**config.mk**
```make
export PLATFORM = ihp-sg13g2
export DESIGN_NAME = stream_demux
export DESIGN_NICKNAME = d
export VERILOG_FILES = /design/src/rtl/stream_demux.sv
export SDC_FILE = /design/constraint.sdc
export NUM_CORES = 1
export LEC_CHECK = 0
export BUFFER_PORTS_ARGS = -buffer_cell sg13g2_buf_4
export CORE_AREA = 35 35 116 119
export DETAILED_ROUTE_END_ITERATION = 16
export DIE_AREA = 0 0 151 154
export PLACE_DENSITY_LB_ADDON = 0.12
export SYNTH_ARGS = -nofsm -noshare
export SYNTH_HDL_FRONTEND = slang
export SYNTH_SLANG_ARGS = --single-unit
```
**constraint.sdc**
```tcl
create_clock -name clk -period 1.2 [get_ports clk]
set_input_delay 0.06 -clock clk [delete_from_list [all_inputs] [get_ports clk]]
set_output_delay 0.06 -clock clk [all_outputs]
set_load 0.01 [all_outputs]
```
**src/rtl/stream_demux.sv**
```systemverilog
// Registered 1-to-N stream demultiplexer with per-channel output slots,
// broadcast mode and a saturating counter for out-of-range selectors.
module stream_demux #(
    parameter int CHANNELS = 4,
    parameter int WIDTH    = 8,
    parameter int SEL_W    = 2,
    parameter int CNT_W    = 8
) (
    input  logic                      clk,
    input  logic                      rst_n,
    input  logic                      in_valid,
    output logic                      in_ready,
    input  logic [WIDTH-1:0]          in_data,
    input  logic [SEL_W-1:0]          in_sel,
    input  logic                      in_bcast,
    output logic [CHANNELS-1:0]       out_valid,
    input  logic [CHANNELS-1:0]       out_ready,
    output logic [CHANNELS*WIDTH-1:0] out_data,
    output logic [CNT_W-1:0]          drop_cnt,
    output logic                      busy
);

    logic [CHANNELS-1:0]       valid_q;
    logic [CHANNELS*WIDTH-1:0] data_q;
    logic [CNT_W-1:0]          drop_q;
    logic [CHANNELS-1:0]       free;
    logic [CHANNELS-1:0]       load;
    logic                      sel_ok;
    logic                      sel_free;
    logic                      xfer;
    logic                      drop;

    // A slot that drains this cycle can be reloaded in the same cycle.
    assign free   = ~valid_q | out_ready;
    assign sel_ok = 32'(in_sel) < 32'(CHANNELS);

    always_comb begin
        sel_free = 1'b0;
        for (int i = 0; i < CHANNELS; i++) begin
            if (in_sel == SEL_W'(i)) sel_free = free[i];
        end
    end

    always_comb begin
        in_ready = 1'b0;
        if (!rst_n)        in_ready = 1'b0;
        else if (in_bcast) in_ready = &free;
        else if (sel_ok)   in_ready = sel_free;
        else               in_ready = 1'b1;
    end

    assign xfer = in_valid && in_ready;
    assign drop = xfer && !in_bcast && !sel_ok;

    always_comb begin
        load = '0;
        for (int i = 0; i < CHANNELS; i++) begin
            load[i] = xfer && (in_bcast || in_sel == SEL_W'(i));
        end
    end

    always_ff @(posedge clk) begin
        if (!rst_n) begin
            valid_q <= '0;
            data_q  <= '0;
            drop_q  <= '0;
        end else begin
            for (int i = 0; i < CHANNELS; i++) begin
                if (load[i]) begin
                    valid_q[i]              <= 1'b1;
                    data_q[i*WIDTH +: WIDTH] <= in_data;
                end else if (valid_q[i] && out_ready[i]) begin
                    valid_q[i]              <= 1'b0;
                    data_q[i*WIDTH +: WIDTH] <= '0;
                end
            end
            if (drop && drop_q != '1) drop_q <= drop_q + 1'b1;
        end
    end

    assign out_valid = valid_q;
    assign out_data  = data_q;
    assign drop_cnt  = drop_q;
    assign busy      = |valid_q;

endmodule

```
**Word level (Yosys, flattened, before mapping)**

Cells that the tools add are included.

- Multiplexer cells: 22
- Bitwise operators: 2
- Equality and inequality tests: 3
- Reduce and logical (&&, ||, !) cells: 20

Operator list:

| kind | count |
|---|---|
| 8-bit 2-to-1 mux | 8 |
| 1-bit 2-to-1 mux | 14 |
| 1-bit logical AND | 9 |
| 2-bit nonzero test | 4 |
| 2-bit equality test (second input constant) | 2 |
| 1-bit logical OR | 4 |
| 4-bit NOT | 1 |
| 4-bit OR | 1 |
| 4-bit AND reduction | 1 |
| 4-bit OR reduction | 1 |
| 2-bit by 1-bit equality test with 1-bit output (second input constant) | 1 |
| 2-bit zero test | 1 |

- Output and inout port bits: 46
- Register bits: 36

**Longest topological paths before layout**

Gate-level depths: netlist of run 1.

- Word-level depth: 11
- Mapped depth: 6

**Worst setup path before layout of run 1**

Ideal clock, no wire load.

- Path type: reg2reg
- Start: register valid_q[3], in the netlist out_valid[3]
- End: register data_q[16], in the netlist out_data[16]
- Arrival time: 948 ps
- Path slack: 135 ps
- Clock period less this slack: 1,065 ps
- Setup time: 118 ps
- Cell stages (with the launch flop): 7
- Cells stage by stage: dfrbpq_1 > nor2b_2 > o21ai_1 > and4_2 > nand4_1 > buf_4 > mux2_1

- Cells in the longest elaborated chain, start to end: 8

RTL lines:

| item | line | source |
|---|---|---|
| from (decl) | 23 | `logic [CHANNELS-1:0] valid_q;` |
| from (signal assigned) | 64 | `valid_q <= '0;` |
| from (signal, indexed assignment) | 70 | `valid_q[i] <= 1'b1;` |
| from (signal, indexed assignment) | 73 | `valid_q[i] <= 1'b0;` |
| 4-bit NOT (*) | 34 | `assign free = ~valid_q \| out_ready;` |
| 4-bit OR (*) | 34 |  |
| 4-bit AND reduction or 1-bit 2-to-1 mux (tied branches) | 47, 40 |  |
| 1-bit 2-to-1 mux (*) | 47 | `else if (in_bcast) in_ready = &free;` |
| 1-bit 2-to-1 mux (*) | 46 | `if (!rst_n) in_ready = 1'b0;` |
| 1-bit logical AND (*) | 52 | `assign xfer = in_valid && in_ready;` |
| 1-bit logical AND (*) | 58 | `load[i] = xfer && (in_bcast \|\| in_sel == SEL_W'(i));` |
| 8-bit 2-to-1 mux or 2-bit nonzero test (tied branches) | -- |  |
| to (signal, indexed assignment) | 71 | `data_q[i*WIDTH +: WIDTH] <= in_data;` |
| to (decl) | 24 | `logic [CHANNELS*WIDTH-1:0] data_q;` |

Mark *: on every way between the ends. The rest lies on a longest branch, timed or not.
A chain may end at the register's enable or synchronous reset.

**Worst setup path after layout of run 1**

- Start: register valid_q[0], in the netlist out_valid[0]
- End: register data_q[18], in the netlist out_data[18]

- Cells in the longest elaborated chain, start to end: 11

RTL lines:

| item | line | source |
|---|---|---|
| 4-bit NOT (*) | 34 |  |
| 4-bit OR (*) | 34 |  |
| 1-bit 2-to-1 mux (4 in a row) | 40 | `if (in_sel == SEL_W'(i)) sel_free = free[i];` |
| 1-bit 2-to-1 mux (*) | 47 |  |
| 1-bit 2-to-1 mux (*) | 46 |  |
| 1-bit logical AND (*) | 52 |  |
| 1-bit logical AND (*) | 58 |  |
| 8-bit 2-to-1 mux or 2-bit nonzero test (tied branches) | -- |  |

Marks and branches as above.

==> impl_results.md, run 1 <==
* Fraction of layout cells with a size suffix above 1 at between 20% and 30%
* Metal3 Wirelength at between 4 and 5 mm
* Sw Share at about 17%
* Register share of total power at approximately 67%
* Number of global-route vias before repair at approximately 1400
* Clock slew at reported path FFs at 0.04 ns
* Cell class contributing the biggest share of worst-path delay: simple AND/OR/NAND/NOR gates
* Cell area reported after detailed placement at 4260 um2
* Setup slack, reg-to-reg at around 0.073 ns
* First-pass iteration count of the detailed router at 4
* Synthesized instance count at between 150 and 200
* Wire length on Metal2 at between 3 and 4 mm
* Average cell area after synthesis at between 15 and 20 um2
* Areal power density over the cells at about 570 nW/um2
* Count of different cell masters after synthesis at 22
* Pin count of the biggest net entering global routing at 9
* Part of the cycle the worst path needs at 93.9%
* Routed wire length on Metal4 at ~18 um
* Sink of the worst hold path: out_valid[2]$_SDFFE_PN0P_
* Sort of element at the start of the critical path: flop
* Starting utilization of the core area at between 50 and 60%
* Total via count in the routed design at approximately 1300
* Static Leakage at approximately 0.15 uW
* Max cap viols at 0
* Std cell rows at 21
* Weighted congestion at the end of routability-driven global placement at 0.558
* TritonCTS clock tree: done
* Initial drt markers at 34
* Top achievable clock speed at 887 MHz
* Core Area at ~6400 um2
* Number of clock sinks at 36
* Port buffer count at 55
* Max stage delay on crit path at 0.20 ns
* Final setup violation count at 0
* Instance count along the most critical hold path at 3
* Number of max-fanout violations in the final report at 0
* Dominant synthesized flop cell: dfrbpq_1
* Number of endpoints with negative hold slack in the final report at 0
* Horizontal die dimension at roughly 150 um
* Total I/O pin count at 64
* Post-Route WL at ~7.6 mm
* Drt wl/cell at ~28 um
* Class of the tightest hold or removal check: primary input to flop
* Transition time at the pin with the least slew margin at between 0.3 and 0.4 ns
* Remaining routing DRC violations at 0
* Outcome: complete, no violations
* Worst IR drop on VDD at just over 0.004 V
* Largest clock skew in the final design at ~0.0034 ns
* Global-route wire length before repair at 10.7 mm
* Standard cell with the maximum stage delay on the critical path: and4_2
* Data arrival time of the worst path at 1.23 ns
* Int Pwr at about 2100 uW
* Detail-routed via count per cell at between 4 and 5
* Unrepaired setup endpoints after global routing: false
* Gate power share at between 10 and 15%
* Start point of the worst min-delay path: out_ready[2]
* Maximum fanout count along the critical path at 6
* Total negative setup slack at 0 ns
* Slew Viols, Final at 0
* Netlist area before placement at roughly 3200 um2
* Tap Count at 0
* Clock network fraction of total power at 22.2%
* Number of warning messages in the yosys log at 1
* Synth-to-Final Area Change at 38.3%
* Clock insertion delay at the later pin of the skew report at approximately 0.22 ns
* Seq/Total Area, Yosys at a little over half
* Die area at approximately 23000 um2
* Switching power at 426 uW
* # diodes at 0
* Required arrival time at the worst endpoint at 1.31 ns
* Count of buffer and inverter cells on the critical path at 1
* Post-Route Hold Slack at 0.0545 ns
* Crit path cell chain: nor2b_1, o21ai_1, and4_2, nand4_1, buf_2, mux2_1
* Source of the worst register-to-register timing path: out_valid[0]$_SDFFE_PN0P_
* Max transition margin at around 86%
* Antenna violations before repair at 0
* Final instance area at between 4000 and 5000 um2
* Maximum level of the CTS H-tree at 3
* Die H at between 150 and 200 um
* FF-to-FF End: out_data[18]$_SDFFE_PN0P_
* Reg2Reg Depth at 6
* Placed wire-length estimate after detailed placement at about 6.3 mm
* Critical path capture point type: flop
* Clock period minus worst slack at about 1.1 ns
* Detail Route Antenna Nets at 0
* Maximum buffer depth of the clock tree at 2
* Clock tree root buffer cell: buf_4
* Total routing resource utilization after global routing at 4.44%
* Global-route congestion overflow total at 0
* Class of the most critical setup path: flop to flop
* Number of synthesized register bits at 36
* Total clock buffers created by CTS at 9
* Layout net count at 286
how the worst max path moves through the flow:
| stage | start | to | cells after the start |
|---|---|---|---|
| after floorplan | out_valid[3]$_SDFFE_PN0P_ | out_data[16]$_SDFFE_PN0P_ | 6 |
| after global placement | in_sel[1] | out_data[31]$_SDFFE_PN0P_ | 6 |
| after detailed placement | out_valid[3]$_SDFFE_PN0P_ | out_data[20]$_SDFFE_PN0P_ | 6 |
| after CTS | out_valid[3]$_SDFFE_PN0P_ | out_data[20]$_SDFFE_PN0P_ | 6 |
| after global routing | out_valid[3]$_SDFFE_PN0P_ | out_data[16]$_SDFFE_PN0P_ | 6 |
| final | out_valid[0]$_SDFFE_PN0P_ | out_data[18]$_SDFFE_PN0P_ | 6 |
power groups by stage:
| stage | sequential (uW) | combinational, uW | clock, uW |
|---|---|---|---|
| floorplan | 1730 | 139 | 0 |
| global placement | 1720 | 278 | 0 |
| detailed placement | 1720 | 279 | 0 |
| CTS | 1700 | 283 | 583 |
| global route | 1700 | 309 | 630 |
| finish | 1700 | 283 | 565 |
layout by cell type, fill, tap and decap left out, drive strengths merged:
master and instances:
tiehi 36, o21ai 2, dlygate4sd3 1, nand3 3, tielo 8, dfrbpq 36, inv 7, nor4 1
nand4 1, a21oi 11, a21o 1, or2 2, or4 1, and2 43, mux2 32, nor2 2
and4 1, nor2b 4, buf 74, nand2b 4
cell usage after synthesis, types with 2 or more instances:
| master | n | area share, % |
|---|---|---|
| a21oi_1 | 11 | 3.1 |
| and2_1 | 43 | 12 |
| buf_1 | 8 | 1.8 |
| buf_4 | 4 | 1.8 |
| dfrbpq_1 | 36 | 55 |
| inv_1 | 3 | 0.51 |
| mux2_1 | 32 | 18 |
| nand2b_1 | 4 | 1.1 |
| nand3_1 | 3 | 0.85 |
| nor2_1 | 2 | 0.45 |
| nor2b_1 | 3 | 0.85 |
| o21ai_1 | 2 | 0.57 |
| or2_1 | 2 | 0.57 |
timing repair:
action,4_1_cts,5_1_grt
gates resized for setup,0,2
setup buffers,0,1
setup endpoints to repair,0,30
hold buffers,1,0
endpoints found under the hold margin,1,0
kinds of logic after synthesis:
logic type      after synthesis  share of synthesized area [%]
mux                          32                           18.1
simple gates                 62                           18.0
flops                        36                           54.9
buf+inv                      16                           4.41
compound gates               14                           4.07
other cells                   2                          0.452
flip-flops by register name, summed over array words and instances (netlist names):
| signal | cells |
|---|---|
| out_data | 32 |
| out_valid | 4 |
layout make-up:
cell class	instances	area (um2)
multi-input cells	108	1290
inverters	3	16.3
fillers	313	1960
clock buffers	9	131
tie cells	44	319
flip-flops and latches	36	1760
repair buffers	66	894
clock inverters	4	21.8
per-stage QoR:
step           total power, uW  utilization (%)  cells  setup WS [ns]
2_1_floorplan             1870                -    204          0.135
3_3_place_gp              2000             66.5    255         0.0746
3_5_place_dp              2000             66.5    255         0.0349
4_1_cts                   2570             69.1    269         0.0106
5_1_grt                   2640             69.3    270        0.00215
6_report                  2550             69.3    270         0.0731
routing by layer:
layer | global-route usage (%) | part of all wire, % | vias to the layer above
Metal5 | 0 | 0 | -
Metal3 | 8.52 | 53 | 4
Metal2 | 9.29 | 47 | 564
Metal4 | 0 | 0.24 | 0
Metal1 | - | - | 735
worst reg2reg max path: stages (launching register included):
cell      delay [ns]
dfrbpq_1        0.19
nor2b_1         0.08
o21ai_1         0.09
and4_2          0.20
nand4_1         0.14
buf_2           0.16
mux2_1          0.15
No activity file was read; power rests on OpenSTA's default activity.
==> run 2: changes to the inputs <==
--- a/config.mk
+++ b/config.mk
@@ -5,10 +5,10 @@
 export SDC_FILE = /design/constraint.sdc
 export NUM_CORES = 1
 export LEC_CHECK = 0
-export BUFFER_PORTS_ARGS = -buffer_cell sg13g2_buf_4
-export CORE_AREA = 35 35 116 119
+export CORE_AREA = 35 35 109 112
 export DETAILED_ROUTE_END_ITERATION = 16
-export DIE_AREA = 0 0 151 154
+export DIE_AREA = 0 0 144 147
+export DONT_BUFFER_PORTS = 1
 export PLACE_DENSITY_LB_ADDON = 0.12
 export SYNTH_ARGS = -nofsm -noshare
 export SYNTH_HDL_FRONTEND = slang
==> run 2 against run 1 <==
Non-clock buffer count is 55 lower. Sequential share of layout area is 8.2 points higher. Sequential power barely moved. Cell count fell by 20%. Setup slack lost 0.010 ns. Worst hold slack worse by 0.022 ns. Critical path depth unchanged. Total power down 3.8%.
==> impl_results.md, run 2 (synthesized netlist as in run 1, its figures left out) <==
* Worst IR drop on VDD at 0.00487 V (+17%)
* Total clock buffers created by CTS at 9 (unchanged)
* Maximum level of the CTS H-tree at 3 (unchanged)
* Max cap viols at 0 (unchanged)
* Commonest cells after routing, fill and taps aside: and2_1, dfrbpq_1, tiehi
* Drt wl/cell at 33.4 um (+19%)
* Tap Count at 0 (unchanged)
* Largest clock skew in the final design at 0.00624 ns (+0.00285 ns)
* Pre-CTS setup slack at 0.0255 ns (-0.00944 ns)
* Synth-to-Final Area Change at 14.7%
* Clock slew at reported path FFs at 0.04 ns (about the same)
* Remaining routing DRC violations at 0 (unchanged)
* Maximum fanout count along the critical path at 8 (+2)
* Slew Viols, Final at 0 (unchanged)
* # diodes at 0 (unchanged)
* Placed wire-length estimate after detailed placement at 5.92 mm (-5.6%)
* Unrepaired setup endpoints after global routing: false
* Pin count of the biggest net entering global routing at 12 (+3)
* Horizontal die dimension at 144 um (-4.6%)
* Global-route congestion overflow total at 0 (unchanged)
* Clock insertion delay at the later pin of the skew report at 0.22 ns (about the same)
* Class of the most critical setup path: flop to flop
* Sort of element at the start of the critical path: flop
* Initial drt markers at 44 (+29%)
* Total via count in the routed design at 1208 (-7.3%)
* Post-Route WL at 7.19 mm (-5.0%)
* Class of the tightest hold or removal check: primary input to flop
* First-pass iteration count of the detailed router at 4 (unchanged)
* Setup WS post-layout at 0.0629 ns (-0.0102 ns)
* Detail-routed via count per cell at 5.62 (+16%)
* Number of max-fanout violations in the final report at 0 (unchanged)
* Port buffer count at 0 (-100%)
* Instance count along the most critical hold path at 2 (-1)
* Die H at 147 um (-4.5%)
* Most frequent standard cell in the layout excluding fill and tap cells: and2_1
* Total negative setup slack at 0 ns (unchanged)
* Starting utilization of the core area at 60.5% (+10 points)
* Outcome: complete, no violations
* Part of the cycle the worst path needs at 94.8% (+0.85 points)
* Data arrival time of the worst path at 1.23 ns (about the same)
* Number of clock sinks at 36 (unchanged)
* Transition time at the pin with the least slew margin at 0.360 ns (+0.0194 ns)
* Max transition margin at 85.6% (-0.77 points)
* Weighted congestion at the end of routability-driven global placement at 0.579 (+3.8%)
* Layout net count at 231 (-19%)
* Maximum buffer depth of the clock tree at 2 (unchanged)
* Detail Route Antenna Nets at 0 (unchanged)
* Number of global-route vias before repair at 1239 (-12%)
* Clock tree root buffer cell: buf_4
* Top achievable clock speed at 879 MHz (-0.90%)
* Number of endpoints with negative hold slack in the final report at 0 (unchanged)
* Setup slack, reg-to-reg at 0.06 ns (about the same)
* Reg2Reg Depth at 6 (unchanged)
* Static Leakage at 0.122 uW (-20%)
* Total I/O pin count at 64 (unchanged)
* Global-route wire length before repair at 10.1 mm (-4.9%)
* Number of flip-flops in the largest register at 32 (unchanged)
* Required arrival time at the worst endpoint at 1.30 ns (about the same)
* TritonCTS clock tree: done
* Critical path capture point type: flop
* Core Area at 5310 um2 (-17%)
* Antenna violations before repair at 0 (unchanged)
* Die area at 21200 um2 (-9.0%)
* Total routing resource utilization after global routing at 4.55% (+0.11 points)
* Final setup violation count at 0 (unchanged)
* Fraction of layout cells with a size suffix above 1 at 6.98% (-19 points)
* Clock period minus worst slack at 1.14 ns (+0.0102 ns)
* Areal power density over the cells at 667 nW/um2 (+16%)
* Std cell rows at 19 (-9.5%)
run 2: layout make-up:
class | instances | area [um2]
timing repair buffer | 11 | 138
sequential | 36 | 1760
tie | 44 | 319
fill | 242 | 1630
multi-input combinational | 108 | 1290
inverter | 3 | 16.3
clock inverter | 4 | 21.8
clock buffer | 9 | 131
run 2: path summary, 6_finish.rpt:
check	to	startpoint
worst max-delay path	out_data[23]$_SDFFE_PN0P_	out_valid[0]$_SDFFE_PN0P_
worst min-delay path	out_valid[0]$_SDFFE_PN0P_	out_ready[0]
worst max register to register	out_data[23]$_SDFFE_PN0P_	out_valid[0]$_SDFFE_PN0P_
worst min register to register	out_valid[1]$_SDFFE_PN0P_	out_valid[1]$_SDFFE_PN0P_
run 2: power by group:
| group | internal, uW | switching, uW |
|---|---|---|
| Clock | 284 | 273 |
| Sequential | 1690 | 34.3 |
| Combinational | 83.5 | 92.6 |
run 2: through the flow:
stage	util [%]	instance area (um2)	power, uW	std cells	hold WS (ns)
after floorplan	-	3510	1870	204	0.194
after global placement	64.9	3450	1900	198	0.155
after detailed placement	64.9	3450	1900	198	0.162
after CTS	69.0	3660	2470	215	0.0283
after global routing	69.3	3680	2540	215	0.0271
final	69.3	3680	2450	215	0.0325
run 2: worst max-delay path, stage by stage (launching register included):
cell      delay (ns)
dfrbpq_1        0.20
nor2b_1         0.09
o21ai_1         0.08
and4_2          0.21
nand4_1         0.14
buf_4           0.15
mux2_1          0.15
run 2: layer usage:
layer   global-route usage, %  wire [um]  up-vias
Metal5                      0          0        -
Metal4                      0         98        0
Metal3                   8.36       3710       20
Metal2                   10.0       3380      558
Metal1                      -          -      630
run 2: what timing repair did:
| item | in CTS | in global routing |
|---|---|---|
| endpoints found under the setup margin | 0 | 27 |
| endpoints found under the hold margin | 3 | 0 |
| gates resized for setup | 0 | 4 |
| hold buffers | 4 | 0 |
| setup buffers | 0 | 0 |
